This run uses the IHP SG13G2 PDK with a modified .lib file. The gates' delay, capacitance and power values were changed, so the results differ from those of the original IHP SG13G2. The other PDK files (.lef, .gds, wire RC) are unchanged.

==> config.mk <==
export PLATFORM = ihp-sg13g2
export DESIGN_NAME = stage3
export DESIGN_NICKNAME = d
export VERILOG_FILES = /design/src/rtl/stage3_pkg.sv /design/src/rtl/fft_twiddle_w8.sv /design/src/rtl/stage3.sv
export SDC_FILE = /design/constraint.sdc
export NUM_CORES = 1
export LEC_CHECK = 0
export BUFFER_PORTS_ARGS = -buffer_cell sg13g2_buf_2
export CORE_MARGIN = 20
export CORE_UTILIZATION = 59
export CTS_BUF_LIST = sg13g2_buf_4 sg13g2_buf_8
export CTS_CLUSTER_SIZE = 4
export DETAILED_ROUTE_END_ITERATION = 8
export LIB_FILES = /design/modified/sg13g2_stdcell_typ_1p20V_25C.lib
export PLACE_DENSITY = 0.87
export SYNTH_ARGS = -nofsm -noshare
export SYNTH_HDL_FRONTEND = slang
export SYNTH_SLANG_ARGS = --single-unit
==> constraint.sdc <==
create_clock -name clk -period 7 [get_ports clk]
set_input_delay 1.4 -clock clk [delete_from_list [all_inputs] [get_ports clk]]
set_output_delay 1.4 -clock clk [all_outputs]
set_load 0.02 [all_outputs]
==> src/rtl/stage3_pkg.sv <==
// Shared widths, twiddle constants and complex sample type for FFT stage 3.
package stage3_pkg;

    localparam int IN_W    = 15;
    localparam int OUT_W   = IN_W + 1;
    localparam int TW_C    = 181;
    localparam int Q_SHIFT = 8;
    localparam int PROD_W  = OUT_W + 12;

    typedef struct packed {
        logic signed [OUT_W-1:0] re;
        logic signed [OUT_W-1:0] im;
    } cplx_t;

    localparam logic signed [PROD_W-1:0] SAT_MAX = PROD_W'((2 ** (OUT_W - 1)) - 1);
    localparam logic signed [PROD_W-1:0] SAT_MIN = PROD_W'(-(2 ** (OUT_W - 1)));

    // Clamp a wide intermediate into the signed OUT_W range.
    function automatic logic signed [OUT_W-1:0] sat(input logic signed [PROD_W-1:0] v);
        if (v > SAT_MAX) begin
            return SAT_MAX[OUT_W-1:0];
        end else if (v < SAT_MIN) begin
            return SAT_MIN[OUT_W-1:0];
        end
        return v[OUT_W-1:0];
    endfunction

endpackage

==> src/rtl/fft_twiddle_w8.sv <==
// Combinational multiply by W8^k (k = 0..3) with Q8 coefficient and saturation.
module fft_twiddle_w8
    import stage3_pkg::*;
(
    input  logic [1:0] k,
    input  cplx_t      x,
    output cplx_t      y
);

    localparam logic signed [PROD_W-1:0] C_W = PROD_W'(TW_C);

    logic signed [PROD_W-1:0] r_w;
    logic signed [PROD_W-1:0] i_w;
    logic signed [PROD_W-1:0] s_w;
    logic signed [PROD_W-1:0] d_w;
    logic signed [PROD_W-1:0] ps_sh;
    logic signed [PROD_W-1:0] pd_sh;

    always_comb begin
        r_w   = PROD_W'($signed(x.re));
        i_w   = PROD_W'($signed(x.im));
        s_w   = r_w + i_w;
        d_w   = i_w - r_w;
        // Products are formed at PROD_W so they cannot wrap before the floor shift.
        ps_sh = (s_w * C_W) >>> Q_SHIFT;
        pd_sh = (d_w * C_W) >>> Q_SHIFT;
        y     = x;
        unique case (k)
            2'd1: begin
                y.re = sat(ps_sh);
                y.im = sat(pd_sh);
            end
            2'd2: begin
                y.re = x.im;
                y.im = sat(-r_w);
            end
            2'd3: begin
                y.re = sat(pd_sh);
                y.im = sat(-ps_sh);
            end
            default: y = x;
        endcase
    end

endmodule

==> src/rtl/stage3.sv <==
// Stage 3 of a 32-point radix-2 DIF SDF FFT: span-4 butterfly with 4-entry feedback delay line.
module stage3 #(
    parameter int IN_W  = stage3_pkg::IN_W,
    parameter int OUT_W = IN_W + 1
) (
    input  logic                    clk,
    input  logic                    rst_n,
    input  logic                    valid_i,
    input  logic signed [IN_W-1:0]  data_in_r,
    input  logic signed [IN_W-1:0]  data_in_i,
    output logic                    valid_o,
    output logic signed [OUT_W-1:0] data_out_r,
    output logic signed [OUT_W-1:0] data_out_i
);
    import stage3_pkg::*;

    logic [2:0] p;
    logic       primed;
    cplx_t      dl [4];

    cplx_t x_in;
    cplx_t pop;
    cplx_t sum;
    cplx_t diff;
    cplx_t diff_tw;
    cplx_t sel;
    cplx_t push;

    fft_twiddle_w8 u_tw (
        .k (p[1:0]),
        .x (diff),
        .y (diff_tw)
    );

    always_comb begin
        x_in.re = {{(OUT_W-IN_W){data_in_r[IN_W-1]}}, data_in_r};
        x_in.im = {{(OUT_W-IN_W){data_in_i[IN_W-1]}}, data_in_i};
        pop     = dl[3];
        sum.re  = pop.re + x_in.re;
        sum.im  = pop.im + x_in.im;
        diff.re = pop.re - x_in.re;
        diff.im = pop.im - x_in.im;
        // Upper half-block butterflies; lower half forwards the previous block's differences.
        if (p[2]) begin
            sel  = sum;
            push = diff_tw;
        end else begin
            sel  = pop;
            push = x_in;
        end
    end

    always_ff @(posedge clk) begin
        if (rst_n) begin
            p          <= '0;
            primed     <= 1'b0;
            dl[0]      <= '0;
            dl[1]      <= '0;
            dl[2]      <= '0;
            dl[3]      <= '0;
            valid_o    <= 1'b0;
            data_out_r <= '0;
            data_out_i <= '0;
        end else begin
            valid_o <= valid_i & (primed | (p == 3'd4));
            if (valid_i) begin
                p <= p + 3'd1;
                if (p == 3'd4) begin
                    primed <= 1'b1;
                end
                dl[0]      <= push;
                dl[1]      <= dl[0];
                dl[2]      <= dl[1];
                dl[3]      <= dl[2];
                data_out_r <= sel.re;
                data_out_i <= sel.im;
            end
        end
    end

endmodule

==> ihp-sg13g2_excerpts/config.mk <==
# From ihp-sg13g2/config.mk (excerpt)
# A value set with ?= is a default, which the design's own settings replace.
export DONT_USE_CELLS += \
sg13g2_lgcp_1 \
sg13g2_sighold \
sg13g2_slgcp_1 \
sg13g2_dfrbp_2
export MIN_ROUTING_LAYER    ?= Metal2
export MAX_ROUTING_LAYER    ?= Metal5
==> ihp-sg13g2_excerpts/tech.lef <==
# From ihp-sg13g2/lef/sg13g2_tech.lef (excerpt)
LAYER Metal2
  TYPE ROUTING ;
  DIRECTION VERTICAL ;
  PITCH 0.48 ;
  WIDTH 0.20 ;
END Metal2
LAYER Metal3
  TYPE ROUTING ;
  DIRECTION HORIZONTAL ;
  PITCH 0.42 ;
  WIDTH 0.20 ;
END Metal3
LAYER Metal4
  TYPE ROUTING ;
  DIRECTION VERTICAL ;
  PITCH 0.48 ;
  WIDTH 0.20 ;
END Metal4
LAYER Metal5
  TYPE ROUTING ;
  DIRECTION HORIZONTAL ;
  PITCH 0.42 ;
  WIDTH 0.20 ;
END Metal5
# From ihp-sg13g2/lef/sg13g2_stdcell.lef (excerpt)
SITE CoreSite
  CLASS CORE ;
  SIZE 0.48 BY 3.78 ;
END CoreSite
==> ihp-sg13g2_excerpts/setRC.tcl <==
# From ihp-sg13g2/setRC.tcl (excerpt)
# kohm/um and pF/um, for estimates until the routed wires are extracted.
set_layer_rc -layer Metal2 -resistance 2.53519E-03 -capacitance 1.69121E-04
set_layer_rc -layer Metal3 -resistance 1.54329E-03 -capacitance 1.82832E-04
set_layer_rc -layer Metal4 -resistance 6.31424E-04 -capacitance 1.66454E-04
set_layer_rc -layer Metal5 -resistance 6.84051E-04 -capacitance 8.57431E-05
set_wire_rc -signal -resistance 2.07259E-03 -capacitance 1.73072E-04
set_wire_rc -clock -resistance 2.48603E-03 -capacitance 1.44812E-04
==> ihp-sg13g2_excerpts/modified/cells.lib <==
/* modified .lib: these are not the original PDK's values */
/* Excerpt of the modified library that the flow read. Cells: for some kinds of gate, the type with
   the most instances after synthesis (run 1). It also covers part of the worst setup path after
   layout (run 1). Some of that path's arcs have their delay table, with only the index points near
   the path's slews and loads. Of an arc's conditions, only those that set its delay on the path are
   kept. Further tables are examples, with their first few index points only. Other cells,
   attributes and tables are omitted. */
/* /design/modified/sg13g2_stdcell_typ_1p20V_25C.lib (modified) */
library (sg13g2_stdcell_typ_1p20V_25C) {
  delay_model : table_lookup;
  capacitive_load_unit (1,pf);
  leakage_power_unit : "1pW";
  time_unit : "1ns";
  voltage_unit : "1V";
  input_threshold_pct_fall : 50;
  input_threshold_pct_rise : 50;
  nom_voltage : 1.2;
  output_threshold_pct_fall : 50;
  output_threshold_pct_rise : 50;
  slew_lower_threshold_pct_fall : 20;
  slew_lower_threshold_pct_rise : 20;
  slew_upper_threshold_pct_fall : 80;
  slew_upper_threshold_pct_rise : 80;
  power_lut_template (POWER_7x7ds1) {
    variable_1 : input_transition_time;
    variable_2 : total_output_net_capacitance;
  }
  lu_table_template (TIMING_DELAY_7x7ds1) {
    variable_1 : input_net_transition;
    variable_2 : total_output_net_capacitance;
  }
  power_lut_template (passive_POWER_7x1ds1) {
    variable_1 : input_transition_time;
  }
  cell (sg13g2_a21oi_1) {
    area : 9.072;
    cell_leakage_power : 69.831;
    pin (Y) {
      direction : "output";
      function : "!((A1*A2)+B1)";
      max_capacitance : 0.3;
    }
    pin (A1) {
      direction : "input";
      capacitance : 0.00298378;
      rise_capacitance : 0.00295606;
      fall_capacitance : 0.0030115;
    }
    pin (A2) {
      direction : "input";
      capacitance : 0.003019;
      rise_capacitance : 0.00306486;
      fall_capacitance : 0.00297313;
    }
    pin (B1) {
      direction : "input";
      capacitance : 0.00284951;
      rise_capacitance : 0.00291931;
      fall_capacitance : 0.00277971;
    }
  }
  cell (sg13g2_a221oi_1) {
    area : 14.5152;
    pin (Y) {
      direction : "output";
      function : "!((A1*A2)+(B1*B2)+C1)";
      max_capacitance : 0.3;
      timing () {
        related_pin : "B1";
        timing_sense : negative_unate;
        timing_type : combinational;
        when : "(A1 * !A2 * B2 * !C1)";
        cell_rise (TIMING_DELAY_7x7ds1) {
          index_1 ("0.0186, 0.0966, 0.174");
          index_2 ("0.001, 0.0234, 0.039");
          values ( \
            "0.0782572, 0.24291, 0.355705", \
            "0.100126, 0.267279, 0.380564", \
            "0.116101, 0.288572, 0.402141" \
          );
        }
      }
    }
    pin (A1) {
      direction : "input";
      capacitance : 0.00293688;
      rise_capacitance : 0.00291184;
      fall_capacitance : 0.00296193;
    }
    pin (A2) {
      direction : "input";
      capacitance : 0.00297245;
      rise_capacitance : 0.00302025;
      fall_capacitance : 0.00292465;
    }
    pin (B1) {
      direction : "input";
      capacitance : 0.00289528;
      rise_capacitance : 0.00288705;
      fall_capacitance : 0.00290352;
    }
    pin (B2) {
      direction : "input";
      capacitance : 0.00299038;
      rise_capacitance : 0.0030544;
      fall_capacitance : 0.00292638;
    }
    pin (C1) {
      direction : "input";
      capacitance : 0.00282734;
      rise_capacitance : 0.00290404;
      fall_capacitance : 0.00275065;
    }
  }
  cell (sg13g2_and2_1) {
    area : 9.072;
    cell_leakage_power : 138.986;
    pin (X) {
      direction : "output";
      function : "(A*B)";
      max_capacitance : 0.3;
    }
    pin (A) {
      direction : "input";
      capacitance : 0.00177979;
      rise_capacitance : 0.00178106;
      fall_capacitance : 0.00177852;
    }
    pin (B) {
      direction : "input";
      capacitance : 0.00177528;
      rise_capacitance : 0.00181265;
      fall_capacitance : 0.00173792;
    }
  }
  cell (sg13g2_and4_1) {
    area : 14.5152;
    pin (X) {
      direction : "output";
      function : "(A*B*C*D)";
      max_capacitance : 0.3;
      timing () {
        related_pin : "A";
        timing_sense : positive_unate;
        timing_type : combinational;
        cell_fall (TIMING_DELAY_7x7ds1) {
          index_1 ("0.0966, 0.174, 0.3294");
          index_2 ("0.001, 0.0234");
          values ( \
            "0.0784341, 0.124481", \
            "0.0963958, 0.143932", \
            "0.121733, 0.172847" \
          );
        }
      }
    }
    pin (A) {
      direction : "input";
      capacitance : 0.00165884;
      rise_capacitance : 0.00164948;
      fall_capacitance : 0.0016682;
    }
    pin (B) {
      direction : "input";
      capacitance : 0.00174705;
      rise_capacitance : 0.00177118;
      fall_capacitance : 0.00172292;
    }
    pin (C) {
      direction : "input";
      capacitance : 0.00174383;
      rise_capacitance : 0.00177448;
      fall_capacitance : 0.00171319;
    }
    pin (D) {
      direction : "input";
      capacitance : 0.0017494;
      rise_capacitance : 0.00178666;
      fall_capacitance : 0.00171214;
    }
  }
  cell (sg13g2_buf_1) {
    area : 7.2576;
    cell_leakage_power : 71.7061;
    pin (X) {
      direction : "output";
      function : "A";
      max_capacitance : 0.3;
      timing () {
        related_pin : "A";
        timing_sense : positive_unate;
        timing_type : combinational;
        cell_fall (TIMING_DELAY_7x7ds1) {
          index_1 ("0.0186, 0.0966, 0.174, 0.3294");
          index_2 ("0.0234, 0.039, 0.0648");
          values ( \
            "0.119759, 0.158479, 0.222186", \
            "0.157771, 0.196564, 0.260323", \
            "0.181445, 0.220359, 0.284288", \
            "0.215994, 0.254803, 0.318802" \
          );
        }
      }
    }
    pin (A) {
      direction : "input";
      capacitance : 0.00217285;
      rise_capacitance : 0.00220102;
      fall_capacitance : 0.00214469;
    }
  }
  cell (sg13g2_dfrbpq_1) {
    area : 48.9888;
    cell_leakage_power : 382.887;
    pin (Q) {
      direction : "output";
      function : "IQ";
      max_capacitance : 0.3;
      timing () {
        related_pin : "CLK";
        timing_sense : non_unate;
        timing_type : rising_edge;
        cell_rise (TIMING_DELAY_7x7ds1) {
          index_1 ("0.0186, 0.0966, 0.174");
          index_2 ("0.001, 0.0234, 0.039");
          values ( \
            "0.137555, 0.194969, 0.233087", \
            "0.170617, 0.228538, 0.266758", \
            "0.193206, 0.25102, 0.28923" \
          );
        }
      }
    }
    pin (CLK) {
      direction : "input";
      capacitance : 0.00246502;
      rise_capacitance : 0.00264272;
      fall_capacitance : 0.00225769;
      internal_power () {
        rise_power (passive_POWER_7x1ds1) {
          index_1 ("0.0186, 0.0966");
          values ( \
            "0.0182272, 0.0175898" \
          );
        }
      }
    }
    pin (D) {
      direction : "input";
      capacitance : 0.00126346;
      rise_capacitance : 0.00125448;
      fall_capacitance : 0.00127245;
    }
    pin (RESET_B) {
      direction : "input";
      capacitance : 0.00452713;
      rise_capacitance : 0.00453597;
      fall_capacitance : 0.00451976;
    }
    ff (IQ,IQN) {
      clear : "RESET_B'";
      clocked_on : "CLK";
      next_state : "D";
    }
  }
  cell (sg13g2_inv_1) {
    area : 5.4432;
    cell_leakage_power : 56.7029;
    pin (Y) {
      direction : "output";
      function : "!(A)";
      max_capacitance : 0.3;
      timing () {
        related_pin : "A";
        timing_sense : negative_unate;
        timing_type : combinational;
        cell_rise (TIMING_DELAY_7x7ds1) {
          index_1 ("0.0186, 0.0966, 0.174");
          index_2 ("0.001, 0.0234, 0.039");
          values ( \
            "0.0178913, 0.0738603, 0.111479", \
            "0.0346551, 0.11082, 0.149938", \
            "0.0430296, 0.140096, 0.183776" \
          );
        }
      }
    }
    pin (A) {
      direction : "input";
      capacitance : 0.00215059;
      rise_capacitance : 0.0021894;
      fall_capacitance : 0.00211178;
    }
  }
  cell (sg13g2_mux2_1) {
    area : 18.144;
    cell_leakage_power : 278.363;
    pin (X) {
      direction : "output";
      function : "(!S*A0)+(S*A1)";
      max_capacitance : 0.3;
      timing () {
        related_pin : "A0";
        timing_sense : positive_unate;
        timing_type : combinational;
        cell_rise (TIMING_DELAY_7x7ds1) {
          index_1 ("0.0186, 0.0966");
          index_2 ("0.001, 0.0234, 0.039");
          values ( \
            "0.0863164, 0.163473, 0.211971", \
            "0.125117, 0.202637, 0.251241" \
          );
        }
      }
    }
    pin (A0) {
      direction : "input";
      capacitance : 0.00211322;
      rise_capacitance : 0.00214549;
      fall_capacitance : 0.00208094;
    }
    pin (A1) {
      direction : "input";
      capacitance : 0.0021923;
      rise_capacitance : 0.00222444;
      fall_capacitance : 0.00216016;
    }
    pin (S) {
      direction : "input";
      capacitance : 0.00383824;
      rise_capacitance : 0.00387341;
      fall_capacitance : 0.00380306;
    }
  }
  cell (sg13g2_nand2_1) {
    area : 7.2576;
    cell_leakage_power : 69.0588;
    pin (Y) {
      direction : "output";
      function : "!(A*B)";
      max_capacitance : 0.3;
      internal_power () {
        related_pin : "B";
        rise_power (POWER_7x7ds1) {
          index_1 ("0.0186, 0.0966");
          index_2 ("0.001, 0.0234");
          values ( \
            "0.00232096, 0.00249651", \
            "0.00213945, 0.00233454" \
          );
        }
      }
    }
    pin (A) {
      direction : "input";
      capacitance : 0.00213559;
      rise_capacitance : 0.00216645;
      fall_capacitance : 0.00210472;
    }
    pin (B) {
      direction : "input";
      capacitance : 0.00220381;
      rise_capacitance : 0.00229106;
      fall_capacitance : 0.00211655;
    }
  }
  cell (sg13g2_nand2b_1) {
    area : 9.072;
    pin (Y) {
      direction : "output";
      function : "!(!A_N*B)";
      max_capacitance : 0.3;
      timing () {
        related_pin : "B";
        timing_sense : negative_unate;
        timing_type : combinational;
        cell_fall (TIMING_DELAY_7x7ds1) {
          index_1 ("0.0186, 0.0966");
          index_2 ("0.001, 0.0234");
          values ( \
            "0.0336913, 0.11793", \
            "0.0544405, 0.14949" \
          );
        }
      }
    }
    pin (A_N) {
      direction : "input";
      capacitance : 0.00165921;
      rise_capacitance : 0.00168135;
      fall_capacitance : 0.00163707;
    }
    pin (B) {
      direction : "input";
      capacitance : 0.00223877;
      rise_capacitance : 0.00232635;
      fall_capacitance : 0.00215121;
    }
  }
  cell (sg13g2_nor2_1) {
    area : 7.2576;
    cell_leakage_power : 62.1926;
    pin (Y) {
      direction : "output";
      function : "!(A+B)";
      max_capacitance : 0.3;
      timing () {
        related_pin : "B";
        timing_sense : negative_unate;
        timing_type : combinational;
        cell_fall (TIMING_DELAY_7x7ds1) {
          index_1 ("0.3294, 0.6408, 1.263");
          index_2 ("0.001, 0.0234, 0.039");
          values ( \
            "0.0798883, 0.238448, 0.304275", \
            "0.101295, 0.325711, 0.415368", \
            "0.126463, 0.445911, 0.574751" \
          );
        }
      }
    }
    pin (A) {
      direction : "input";
      capacitance : 0.00322312;
      rise_capacitance : 0.00319291;
      fall_capacitance : 0.00325333;
    }
    pin (B) {
      direction : "input";
      capacitance : 0.0030942;
      rise_capacitance : 0.00317234;
      fall_capacitance : 0.00301606;
    }
  }
  cell (sg13g2_o21ai_1) {
    area : 9.072;
    cell_leakage_power : 86.1152;
    pin (Y) {
      direction : "output";
      function : "!((A1+A2)*B1)";
      max_capacitance : 0.3;
      timing () {
        related_pin : "B1";
        timing_sense : negative_unate;
        timing_type : combinational;
        when : "(!A1 * A2)";
        cell_fall (TIMING_DELAY_7x7ds1) {
          index_1 ("0.0186, 0.0966, 0.174");
          index_2 ("0.0234, 0.039");
          values ( \
            "0.104099, 0.157439", \
            "0.136871, 0.191013", \
            "0.164886, 0.222701" \
          );
        }
      }
    }
    pin (A1) {
      direction : "input";
      capacitance : 0.00262981;
      rise_capacitance : 0.00270206;
      fall_capacitance : 0.00255756;
    }
    pin (A2) {
      direction : "input";
      capacitance : 0.00260567;
      rise_capacitance : 0.00275148;
      fall_capacitance : 0.00245985;
    }
    pin (B1) {
      direction : "input";
      capacitance : 0.00250351;
      rise_capacitance : 0.0025737;
      fall_capacitance : 0.00243332;
    }
  }
  cell (sg13g2_or2_1) {
    area : 9.072;
    cell_leakage_power : 85.0223;
    pin (X) {
      direction : "output";
      function : "(A+B)";
      max_capacitance : 0.3;
    }
    pin (A) {
      direction : "input";
      capacitance : 0.00246875;
      rise_capacitance : 0.0024593;
      fall_capacitance : 0.00247819;
    }
    pin (B) {
      direction : "input";
      capacitance : 0.00229712;
      rise_capacitance : 0.00234896;
      fall_capacitance : 0.00224527;
    }
  }
  cell (sg13g2_or3_1) {
    area : 12.7008;
    pin (X) {
      direction : "output";
      function : "(A+B+C)";
      max_capacitance : 0.3;
      timing () {
        related_pin : "A";
        timing_sense : positive_unate;
        timing_type : combinational;
        cell_rise (TIMING_DELAY_7x7ds1) {
          index_1 ("0.3294, 0.6408");
          index_2 ("0.001, 0.0234");
          values ( \
            "0.194932, 0.275234", \
            "0.259584, 0.347313" \
          );
        }
      }
    }
    pin (A) {
      direction : "input";
      capacitance : 0.00259423;
      rise_capacitance : 0.00260481;
      fall_capacitance : 0.00258366;
    }
    pin (B) {
      direction : "input";
      capacitance : 0.00252763;
      rise_capacitance : 0.00256438;
      fall_capacitance : 0.00249088;
    }
    pin (C) {
      direction : "input";
      capacitance : 0.00240308;
      rise_capacitance : 0.00249939;
      fall_capacitance : 0.00230678;
    }
  }
  cell (sg13g2_tiehi) {
    area : 7.2576;
    cell_leakage_power : 50.5175;
    pin (L_HI) {
      direction : "output";
      function : "1";
    }
  }
  cell (sg13g2_xnor2_1) {
    area : 14.5152;
    cell_leakage_power : 237.616;
    pin (Y) {
      direction : "output";
      function : "!(A^B)";
      max_capacitance : 0.3;
      timing () {
        related_pin : "A";
        timing_sense : positive_unate;
        timing_type : combinational;
        when : "B";
        cell_fall (TIMING_DELAY_7x7ds1) {
          index_1 ("0.0966, 0.174");
          index_2 ("0.001, 0.0234, 0.039");
          values ( \
            "0.0683098, 0.130364, 0.171597", \
            "0.0833114, 0.145672, 0.18686" \
          );
        }
      }
      internal_power () {
        related_pin : "B";
        rise_power (POWER_7x7ds1) {
          index_1 ("0.0186, 0.0966, 0.174");
          index_2 ("0.001, 0.0234");
          values ( \
            "0.0129661, 0.0129122", \
            "0.0124165, 0.0126734", \
            "0.0124256, 0.0126962" \
          );
        }
      }
    }
    pin (A) {
      direction : "input";
      capacitance : 0.00466609;
      rise_capacitance : 0.00469363;
      fall_capacitance : 0.00463854;
    }
    pin (B) {
      direction : "input";
      capacitance : 0.0042233;
      rise_capacitance : 0.00424098;
      fall_capacitance : 0.00420562;
    }
  }
}
Results with the modified .lib:
# Cells and area after synthesis (run 1), for the excerpt's cell types
# synth_cells_by_type
cell	n	area_um2
nand2_1	523	3795.7
buf_1	385	2794.2
o21ai_1	384	3483.6
a21oi_1	363	3293.1
nor2_1	329	2387.8
xnor2_1	321	4659.4
dfrbpq_1	165	8083.2
a221oi_1	112	1625.7
nand2b_1	93	843.7
inv_1	75	408.2
and2_1	55	499.0
mux2_1	54	979.8
or2_1	40	362.9
and4_1	33	479.0
or3_1	31	393.7
tiehi	1	7.3
types not in the excerpt (26)	1085	13091.9
total	4049	47188.1

# Cell delays on the worst setup path of the routed design (run 1)
# With extracted wires. A load is pins plus wire; the timer also models wire resistance, so a delay can differ from the table's value at that load.
# layout_launch
path_type	input -> register
port_arrival_ns	1.4000
# layout_path_arcs
cell	arc	edge_in_out	wire_delay_in_ns	in_slew_ns	fanout	output_load_pF	arc_delay_ns
buf_2	A to X	rise to rise	0.0006	0.0013	6	0.0354	0.1109
nand2b_1	B to Y	rise to fall	0.0006	0.0896	3	0.0141	0.1075
a221oi_1	B2 to Y	fall to rise	0.0001	0.0865	5	0.0294	0.3167
nor2_1	B to Y	rise to fall	0.0004	0.3424	1	0.0070	0.1238
a221oi_1	B1 to Y	fall to rise	0.0001	0.0922	6	0.0384	0.3743
or3_1	A to X	rise to rise	0.0012	0.4319	5	0.0211	0.2901
nand2_1	B to Y	rise to fall	0.0004	0.1112	6	0.0234	0.1522
buf_1	A to X	fall to fall	0.0001	0.1475	7	0.0346	0.2011
nor2_1	A to Y	fall to rise	0.0005	0.1259	1	0.0039	0.1037
o21ai_1	B1 to Y	rise to fall	0.0000	0.0744	6	0.0346	0.1658
and4_1	A to X	fall to fall	0.0004	0.1815	1	0.0070	0.1104
nor3_2	A to Y	fall to rise	0.0001	0.0295	7	0.0469	0.3226
(+8 left out)	--	--	--	--	--	--	--
nor2b_2	B_N to Y	rise to rise	0.0002	0.0439	2	0.0111	0.1400
a221oi_1	A2 to Y	rise to fall	0.0001	0.0779	1	0.0035	0.0755
or3_1	B to X	fall to fall	0.0000	0.0898	6	0.0260	0.2633
xnor2_1	A to Y	fall to fall	0.0004	0.1122	3	0.0203	0.1248
nor3_2	A to Y	fall to rise	0.0001	0.0905	2	0.0079	0.1437
nor2b_2	B_N to Y	rise to rise	0.0001	0.1098	4	0.0175	0.1969
nand3_1	C to Y	rise to fall	0.0002	0.1092	4	0.0218	0.1935
or3_1	C to X	fall to fall	0.0002	0.1807	3	0.0113	0.2251
o21ai_1	A2 to Y	fall to rise	0.0001	0.0674	5	0.0198	0.1762
a21o_2	A1 to X	rise to rise	0.0002	0.1867	6	0.0416	0.1838
a221oi_1	C1 to Y	rise to fall	0.0011	0.0831	1	0.0092	0.0583
a221oi_1	B1 to Y	fall to rise	0.0002	0.0970	1	0.0027	0.1130
# layout_capture
arrival_time_ns	6.8352
required_time_ns	7.2250
setup_slack_ns	0.3897

Results with the modified .lib:
==> results of run 1 <==
## metal layers
layer / share of wire (%) / vias up / GRT usage [%]
Metal1: - / 13300 / -
Metal5: 0.94 / - / 0.145
Metal3: 44 / 1919 / 21.7
Metal4: 11 / 103 / 1.21
Metal2: 43 / 12900 / 31.8
## worst paths after layout
| check | slack [ns] | from | to | cells past startpoint |
|---|---|---|---|---|
| setup / recovery | 0.39 | data_in_r[1] | dl[0][7] | 32 |
| setup reg to reg | 1.20 | dl[0][115] | dl[0][6] | 34 |
| hold / removal | 0.24 | data_out_r[8] | data_out_r[8] | 2 |
| hold reg to reg | 0.24 | data_out_r[8] | data_out_r[8] | 2 |
## report_power, final
group	total, mW	switching, mW	internal [mW]
Sequential	2.18	0.0133	2.17
Combinational	7.05	3.60	3.45
Clock	1.06	0.281	0.780
## per-stage QoR
step,std cells,power [mW]
after global routing,3946,10.8
after global placement,3891,9.00
after detailed placement,3891,9.09
final,3946,10.3
after CTS,3945,10.2
after floorplan,4213,8.35
## synth_stat cells (69+ instances only)
library cell	number	share of area [%]
nand2_1	523	8.0
buf_1	385	5.9
o21ai_1	384	7.4
a21oi_1	363	7.0
nor2_1	329	5.1
xnor2_1	321	9.9
dfrbpq_1	165	17
buf_2	147	2.8
nand3_1	145	2.8
a221oi_1	112	3.4
nor3_1	99	1.9
nand2b_1	93	1.8
xor2_1	92	2.8
buf_4	84	2.6
a21o_1	80	2.2
inv_1	75	0.87
nand4_1	72	1.7
a22oi_1	69	1.6
## cells by family (layout without fill, tap and decap cells)
logic type,after synthesis,count (layout),share of synthesized area [%]
buffers and inverters,748,481,15.3
XOR/XNOR,413,413,12.7
multiplexers,55,55,2.16
other,1,165,0.0154
AO/OA/AOI/OAI,1020,1020,21.9
AND/OR/NAND/NOR,1647,1647,30.8
flip-flops,165,165,17.1
## sequential cells by signal (all words and copies together), names as in the netlist
signal and flops:
dl 128, data_out_i 16, data_out_r 16, p 3
primed 1, valid_o 1
## area by class of cell
class	instances	area [µm²]
fill	4567	33500
multi-input combinational	3135	31900
sequential	165	8080
timing repair buffer	352	2690
tie	165	1200
clock buffer	49	1160
inverter	75	408
clock inverter	5	27.2
## tightest hold or removal path: stages (launching register included)
cell,delay (ns)
dfrbpq_1,0.15
nand2_1,0.03
o21ai_1,0.03
==> metrics.txt, run 1 <==
min-delay worst type=flop to flop; number of global-route vias before repair=25.7k; mapped cell area=around 0.047 mm²; Arrival @ worst endpoint=6.84 ns; postcts setup bufs=0; WP buf/inv=3; initial antenna violation count=0; final instance area=0.0455 mm²; DR pass1 iterations=5; # nets final=3976; fraction of layout cells with a size suffix above 1=roughly 5.1%; WHS=0.236 ns; hold buffer count at CTS=0; Lkg Pwr=1940 nW; setup TNS=0 ns; Die ar.=0.104 mm²; fin crit period=6.61 ns; Top FF cell, synth=dfrbpq_1; RSZ-0062 raised after global routing=false; clk slew on worst S/H paths=roughly 0.03 ns; Cell Pwr Density=between 200 and 250 mW/mm²; largest net degree at the start of global routing=17; fin util=57.6%; DIE HEIGHT=around 320 µm; peak supply drop=14.1 mV; Final Cycle Share=94.4%; Vias=between 20k and 30k; slowest CP cell=a221oi_1; GRT Resource Usage Total=13.4%; clk sinks=165; maximum capacitance violations=0; max-fanout violation count=1; placed cell areas=roughly 0.044 mm²; failing checks=max-fanout violations; Routed Metal4 length=12.8 mm; clock tree root buffer cell=buf_8; DRC Markers=0; Final Setup Violations=0; critical path class=input pin to flop; Die Span X=323 µm; mean post-synth cell area=11.7 µm²; antenna cells=0; most used cell, CP=a221oi_1; final worst setup slack=0.390 ns; worst skew pair latency=roughly 0.35 ns; Rel. slew slack=a little under three quarters; dpl hpwl=90.5 mm; most frequent cells in the layout=523 x nand2_1, 384 x o21ai_1, 363 x a21oi_1; Worst setup EP type=flop; Post-Syn Instances=4049; num rows=74; outcome=complete, but fails checks; Core ar.=between 0.07 and 0.08 mm²; Starting Density=59.8%; Placer Congestion=0.609; boundary pin count=66; register area share after synthesis=17.1%; most common library cell in the layout ignoring fill and taps=nand2_1; Synthesis Warnings=1; count of pins over their slew limit=0; Area growth, synth to finish=-3.68%; WL Metal2=approximately 48 mm; Req. time, crit path=7.22 ns; Tightest Pin Transition=about 0.72 ns; Post-CTS Resized=0; Place WS=between 0.2 and 0.3 ns; GR Overflow Total=0; CTS Buffer Depth=3; Synth cell types=42; CP startpoint kind=input pin; family with the most delay on the worst path=simple AND/OR/NAND/NOR gates; Iteration-0 DRC Markers=2423; fmax=151 MHz; Hold Vio Cnt, Final=0; Num CTS Buffers=49; synthesized flop and latch total=165; slowest stage delay, CP=0.37 ns; Tap Cells=0; Clock H-tree levels=5; CTS tree=done; routed vias/inst=a little over 7; I/O Buffers=65; Antenna Violating Nets Remaining=0; Detailed Route WL=111 mm; WL Metal3=49.0 mm; routed len/inst=about 28 µm; Clock Skew=0.0155 ns; critical path peak fanout=7; first-pass GRT wire length=169 mm
(Power assumes the default switching activity.)
==> run 2: changes to the inputs <==
ABC_AREA = 1   (was unset)
PLACE_DENSITY = 0.88   (was 0.87)
Results with the modified .lib:
==> run 2 against run 1 <==
  * The run still ends with max-fanout violations unresolved
  * Synthesized cell count decreased by 32%
  * Worst hold slack about the same
  * Critical path depth increased by 22
  * Synthesized area decreased by 30%
  * Cell area decreased by 25%
  * Via count decreased by 39%
  * Cell count decreased by 24%
  * Non-clock buffer count decreased by 191
  * Count of clock-buffer cells in the layout unchanged
  * Largest cell class unchanged
==> metrics.txt, run 2 <==
Top FF cell, synth=dfrbpq_1 (unchanged); clk sinks=165 (unchanged); Die Span X=277 µm (was 323 µm); internal reg-to-reg setup slack=2.68 ns (was 1.20 ns); dpl hpwl=55.1 mm (was 90.5 mm); Final Cycle Share=75.4% (was 94.4%); Req. time, crit path=7.24 ns (was 7.22 ns); CP startpoint kind=input pin (unchanged); Antenna Violating Nets Remaining=0 (unchanged); fin crit period=5.28 ns (was 6.61 ns); min-delay worst type=flop to flop (unchanged); Post-Syn Instances=2757 (was 4049); fin util=62.8% (was 57.6%); Detailed Route WL=66.2 mm (was 111 mm); # nets final=3022 (was 3976); reg2reg end=dl[0][1] (was dl[0][6]); fraction of layout cells with a size suffix above 1=11.6% (was 5.12%); mapped cell area=0.0331 mm² (was 0.0472 mm²); Synthesis Warnings=1 (unchanged); leading area contributor after synthesis=dfrbpq_1 (unchanged); biggest regs=dl x128, data_out_i x16, data_out_r x16 (unchanged); Crit. Startpoint=data_in_i[1] (was data_in_r[1]); Iteration-0 DRC Markers=1233 (was 2423); initial antenna violation count=0 (unchanged); slowest CP cell=buf_1 (was a221oi_1); reg2reg path depth=53 (was 34); WL Metal3=26.9 mm (was 49.0 mm); Vias=17.3k (was 28.2k); failing checks=max-fanout violations (unchanged); setup TNS=0 ns (unchanged); DR pass1 iterations=5 (unchanged); CTS Buffer Depth=3 (unchanged); largest net degree at the start of global routing=17 (unchanged); count of pins over their slew limit=0 (unchanged); CTS tree=done (unchanged); mean post-synth cell area=12.0 µm² (was 11.7 µm²); outcome=complete, but fails checks (unchanged); GR Overflow Total=0 (unchanged); Largest Register=dl (unchanged); max reg flops=128 (unchanged); Worst setup EP type=flop (unchanged); Core ar.=0.0545 mm² (was 0.0789 mm²); top cells by count, synth=643 x nand2_1, 410 x xnor2_1, 400 x inv_1, 259 x o21ai_1, 187 x a21oi_1 (was 523 x nand2_1, 385 x buf_1, 384 x o21ai_1, 363 x a21oi_1, 329 x nor2_1); Reg-to-Reg Start=dl[0][97] (was dl[0][115]); Die ar.=0.0766 mm² (was 0.104 mm²); fmax=189 MHz (was 151 MHz); synth top area cells=dfrbpq_1 24%, xnor2_1 18%, nand2_1 14% (was dfrbpq_1 17%, xnor2_1 9.9%, nand2_1 8.0%); highest routed layer=Metal5 (unchanged); end of the critical path=dl[0][1] (was dl[0][7]); most numerous cell in the Yosys netlist=nand2_1 (unchanged); Post-CTS Resized=0 (unchanged); Starting Density=60.7% (was 59.8%); clock tree root buffer cell=buf_8 (unchanged); Tightest Pin Transition=0.318 ns (was 0.716 ns); DIE HEIGHT=277 µm (was 323 µm); number of global-route vias before repair=16.5k (was 25.7k); register area share after synthesis=24.4% (was 17.1%); Final Setup Violations=0 (unchanged); maximum capacitance violations=0 (unchanged); Num CTS Buffers=49 (unchanged); clk slew on worst S/H paths=0.03 ns (about the same); WL Metal2=33.6 mm (was 48.2 mm); Area growth, synth to finish=3.36% (was -3.68%); synthesized flop and latch total=165 (unchanged); postcts setup bufs=0 (unchanged); routed len/inst=22.1 µm (was 28.1 µm); hold buffer count at CTS=0 (unchanged); antenna cells=0 (unchanged); Arrival @ worst endpoint=5.52 ns (was 6.84 ns); critical path peak fanout=8 (was 7); RSZ-0062 raised after global routing=false (unchanged); Routed Metal4 length=5.44 mm (was 12.8 mm); GRT Resource Usage Total=11.3% (was 13.4%); I/O Buffers=65 (unchanged); max-fanout violation count=1 (unchanged); Rel. slew slack=87.3% (was 71.4%); slowest stage delay, CP=0.28 ns (was 0.37 ns); num rows=61 (was 74); most frequent cells in the layout=643 x nand2_1, 410 x xnor2_1, 405 x inv_1 (was 523 x nand2_1, 384 x o21ai_1, 363 x a21oi_1); Tap Cells=0 (unchanged); routed vias/inst=5.77 (was 7.16); Hold Vio Cnt, Final=0 (unchanged); DRC Markers=0 (unchanged); Placer Congestion=0.516 (was 0.609); most common library cell in the layout ignoring fill and taps=nand2_1 (unchanged); critical path class=input pin to flop (unchanged); worst skew pair latency=0.34 ns (was 0.35 ns); boundary pin count=66 (unchanged); most used cell, CP=nand2_2 (was a221oi_1); Clock H-tree levels=5 (unchanged); Clock Skew=0.00949 ns (was 0.0155 ns); Synth cell types=32 (was 42); first-pass GRT wire length=105 mm (was 169 mm); top cell type's share of synthesized area=24.4% (was 17.1%)
[run 2: changes by cell type after synthesis, sizes merged, moves of 68 or more]
cell | previous run | this run
a21o | 82 | 13
a21oi | 373 | 188
a221oi | 112 | 0
buf | 673 | 144
inv | 75 | 439
nand2 | 529 | 826
nand3 | 145 | 41
nand4 | 72 | 4
nor2 | 343 | 53
nor3 | 120 | 1
o21ai | 384 | 259
xnor2 | 321 | 410
[run 2: stage by stage]
| step | cell area [µm²] | std cells | hold WS [ns] | setup WS [ns] |
|---|---|---|---|---|
| 2_1_floorplan | 34300 | 2921 | 0.223 | 2.27 |
| 5_1_grt | 34200 | 2992 | 0.252 | 1.36 |
| 4_1_cts | 34200 | 2992 | 0.236 | 1.85 |
| 6_report | 34200 | 2992 | 0.236 | 1.72 |
| 3_5_place_dp | 33000 | 2938 | 0.234 | 1.51 |
| 3_3_place_gp | 33000 | 2938 | 0.227 | 1.72 |
[run 2: logic make-up after synthesis]
kind of cell / share of synthesized area (%)
simple gates: 27.0
buf+inv: 15.3
compound gates: 13.2
xor+xnor: 20.0
flops: 24.4
other cells: 0.0219
[run 2: critical path, delay by kind of cell]
kind / cells / cell delay [ns]
and+or+nand+nor: 35 / 1.82
xor gates and xnor gates: 12 / 1.43
buffers and inverters: 4 / 0.43
AOI/OAI and AO/OA: 3 / 0.43
[run 2: layer usage]
metal / vias up / track usage, %
Metal3: 786 / 16.8
Metal2: 7659 / 28.7
Metal4: 19 / 1.04
Metal5: - / 0
Metal1: 8787 / -
[run 2: worst min path at each step]
| stage | from | to | slack [ns] | cells past startpoint |
|---|---|---|---|---|
| 2_1_floorplan | dl[0][15] | dl[0][47] | 0.22 | 2 |
| 6_report | dl[0][82] | dl[0][114] | 0.24 | 2 |
| 3_5_place_dp | dl[0][66] | dl[0][98] | 0.23 | 2 |
| 3_3_place_gp | dl[0][76] | dl[0][108] | 0.23 | 2 |
| 5_1_grt | dl[0][84] | dl[0][116] | 0.25 | 2 |
| 4_1_cts | dl[0][17] | dl[0][49] | 0.24 | 2 |
[run 2: cell type report]
type                    instances  area, µm²
inverters                     439       2530
multi-input cells            2008      19900
flip-flops and latches        165       8080
repair buffers                161       1290
clock buffers                  49       1160
tie cells                     165       1200
fillers                      2877      20300
clock inverters                 5       27.2
Power of run 2 is left out: the tool's default activity adds up to more than one toggle a clock period on the data nets, which glitch-free logic cannot reach.
==> run 3: changes to the inputs <==
PLACE_DENSITY = 0.91   (was 0.88)
clock period = 4.2 ns   (was 7 ns; I/O delays follow)
Results with the modified .lib:
==> run 3 against run 2 <==
  * The run ends with max-fanout violations, negative setup slack unresolved
  * Clock skew is 0.0067 ns higher
  * Register-to-register slack worse by 2.7 ns
  * Die area stayed put
  * Flip-flop and latch count stayed put
  * Cell area is 11% higher
  * Global-route usage is 2.4 points higher
  * Non-clock buffer count is 437 higher
==> metrics.txt, run 3 (same netlist as run 2, synthesis figures left out) <==
outcome=complete, but fails checks (unchanged); failing checks=max-fanout violations, negative setup slack (was max-fanout violations); antenna cells=0 (unchanged); fin crit period=between 4 and 5 ns; max-fanout violation count=1 (unchanged); fmax=217 MHz; grt Metal4 use=3.25% (was 1.04%); worst skew pair latency=0.35 ns (was 0.34 ns); routed vias/inst=6.10 (was 5.77); count of pins over their slew limit=0 (unchanged); DIE HEIGHT=277 µm (unchanged); min-delay worst type=flop to flop (unchanged); WHS=0.241 ns (was 0.236 ns); GRT Resource Usage Total=13.7% (was 11.3%); Rel. slew slack=84.4% (was 87.3%); Final Setup Violations=31 (was 0); slowest CP cell=nand3_1 (was buf_1); RSZ-0062 raised after global routing=true (was false); most crowded layer after global routing=Metal2 (unchanged); slowest stage delay, CP=0.17 ns (was 0.28 ns); critical path class=input pin to flop (unchanged); most frequent cells in the layout=597 x nand2_1, 474 x buf_1, 410 x xnor2_1 (was 643 x nand2_1, 410 x xnor2_1, 405 x inv_1); Die ar.=0.0766 mm² (unchanged); final worst setup slack=-0.410 ns (was 1.72 ns); clk sinks=165 (unchanged); # nets final=3459 (was 3022); CP startpoint kind=input pin (unchanged); Detailed Route WL=85.8 mm (was 66.2 mm); most used cell, CP=nand2_2 (unchanged); Core ar.=0.0545 mm² (unchanged); Hold Vio Cnt, Final=0 (unchanged); Metal3 usage=18.0% (was 16.8%); hold buffer count at CTS=0 (unchanged); DRC Markers=0 (unchanged); DR pass1 iterations=5 (unchanged); end of the critical path=dl[0][14] (was dl[0][1]); Arrival @ worst endpoint=4.85 ns (was 5.52 ns); reg2reg path depth=55 (was 53); maximum capacitance violations=0 (unchanged); fin util=69.8% (was 62.8%); Num CTS Buffers=49 (unchanged); I/O Buffers=65 (unchanged); dpl hpwl=61.9 mm (was 55.1 mm); Placer Congestion=0.554 (was 0.516); Req. time, crit path=4.44 ns (was 7.24 ns); max reg flops=128 (unchanged); largest net degree at the start of global routing=17 (unchanged); num rows=61 (unchanged); Reg-to-Reg Start=dl[0][112] (was dl[0][97]); Area growth, synth to finish=14.9% (was 3.36%); Crit. Startpoint=data_in_r[1] (was data_in_i[1]); initial antenna violation count=0 (unchanged); GR Util Metal2=35.6% (was 28.7%); fraction of layout cells with a size suffix above 1=13.7% (was 11.6%); boundary pin count=66 (unchanged); internal reg-to-reg setup slack=-0.03 ns (was 2.68 ns); Tap Cells=0 (unchanged); number of global-route vias before repair=18.8k (was 16.5k); Antenna Violating Nets Remaining=0 (unchanged); Die Span X=277 µm (unchanged); setup TNS=-8.49 ns (was 0 ns); Clock Skew=0.0162 ns (was 0.00949 ns); most common library cell in the layout ignoring fill and taps=nand2_1 (unchanged); clock tree root buffer cell=buf_8 (unchanged); Starting Density=60.7% (unchanged); Final Cycle Share=110%; CTS Buffer Depth=3 (unchanged); first-pass GRT wire length=126 mm (was 105 mm); routed len/inst=25.0 µm (was 22.1 µm); Vias=20.9k (was 17.3k); Tightest Pin Transition=0.391 ns (was 0.318 ns); biggest regs=dl x128, data_out_i x16, data_out_r x16 (unchanged); Clock H-tree levels=5 (unchanged); critical path peak fanout=5 (was 8); clk slew on worst S/H paths=0.03 ns (about the same); Largest Register=dl (unchanged); Iteration-0 DRC Markers=2262 (was 1233); Worst setup EP type=flop (unchanged); CTS tree=done (unchanged); Place WS=-0.428 ns (was 1.51 ns); reg2reg end=dl[0][14] (was dl[0][1]); GR Overflow Total=0 (unchanged)
run 3: changes by cell type in the layout (fill, tap and decap cells not counted), moves of 7 or more:
| cell | previous run | this run |
|---|---|---|
| a21oi_1 | 187 | 180 |
| a21oi_2 | 1 | 8 |
| buf_1 | 96 | 474 |
| buf_2 | 65 | 104 |
| buf_8 | 49 | 66 |
| nand2_1 | 643 | 597 |
| nand2_2 | 183 | 229 |
run 3: worst min path at each step:
stage,start,cells after the start,to
global placement,dl[0][73],2,dl[0][105]
floorplan,dl[0][15],2,dl[0][47]
CTS,dl[0][73],2,dl[0][105]
global route,dl[0][73],2,dl[0][105]
finish,dl[0][73],2,dl[0][105]
detailed placement,dl[0][59],2,dl[0][91]
run 3: final cells by class:
type	instances	area, µm²
inverters	439	2540
clock buffers	49	1160
repair buffers	598	4860
tie cells	165	1200
fillers	2231	16500
flip-flops and latches	165	8080
multi-input cells	2008	20100
clock inverters	5	27.2
run 3: critical path, delay by kind of cell:
kind	cells	cell delay, ns
simple gates	36	2.01
xor+xnor	11	1.11
buf+inv	6	0.53
compound gates	3	0.38
run 3: through the flow:
stage	std cells	cell area [µm²]
after detailed placement	3304	35800
after CTS	3388	37400
after floorplan	2921	34300
after global routing	3429	38000
final	3429	38000
after global placement	3304	35800
run 3: layer usage:
metal   vias up  wire length [µm]  share of wire, %
Metal1     9651                 -                 -
Metal2     9229             39100                46
Metal3     1986             30900                36
Metal4       64             15400                18
Metal5        -               434              0.51
run 3: what timing repair did:
action | in CTS | in global routing
cloned | 0 | 0
resized for setup | 24 | 60
setup endpoints to repair | 25 | 31
pin swaps | 25 | 85
setup buffers | 30 | 42
Power of run 3 is left out for the same reason.
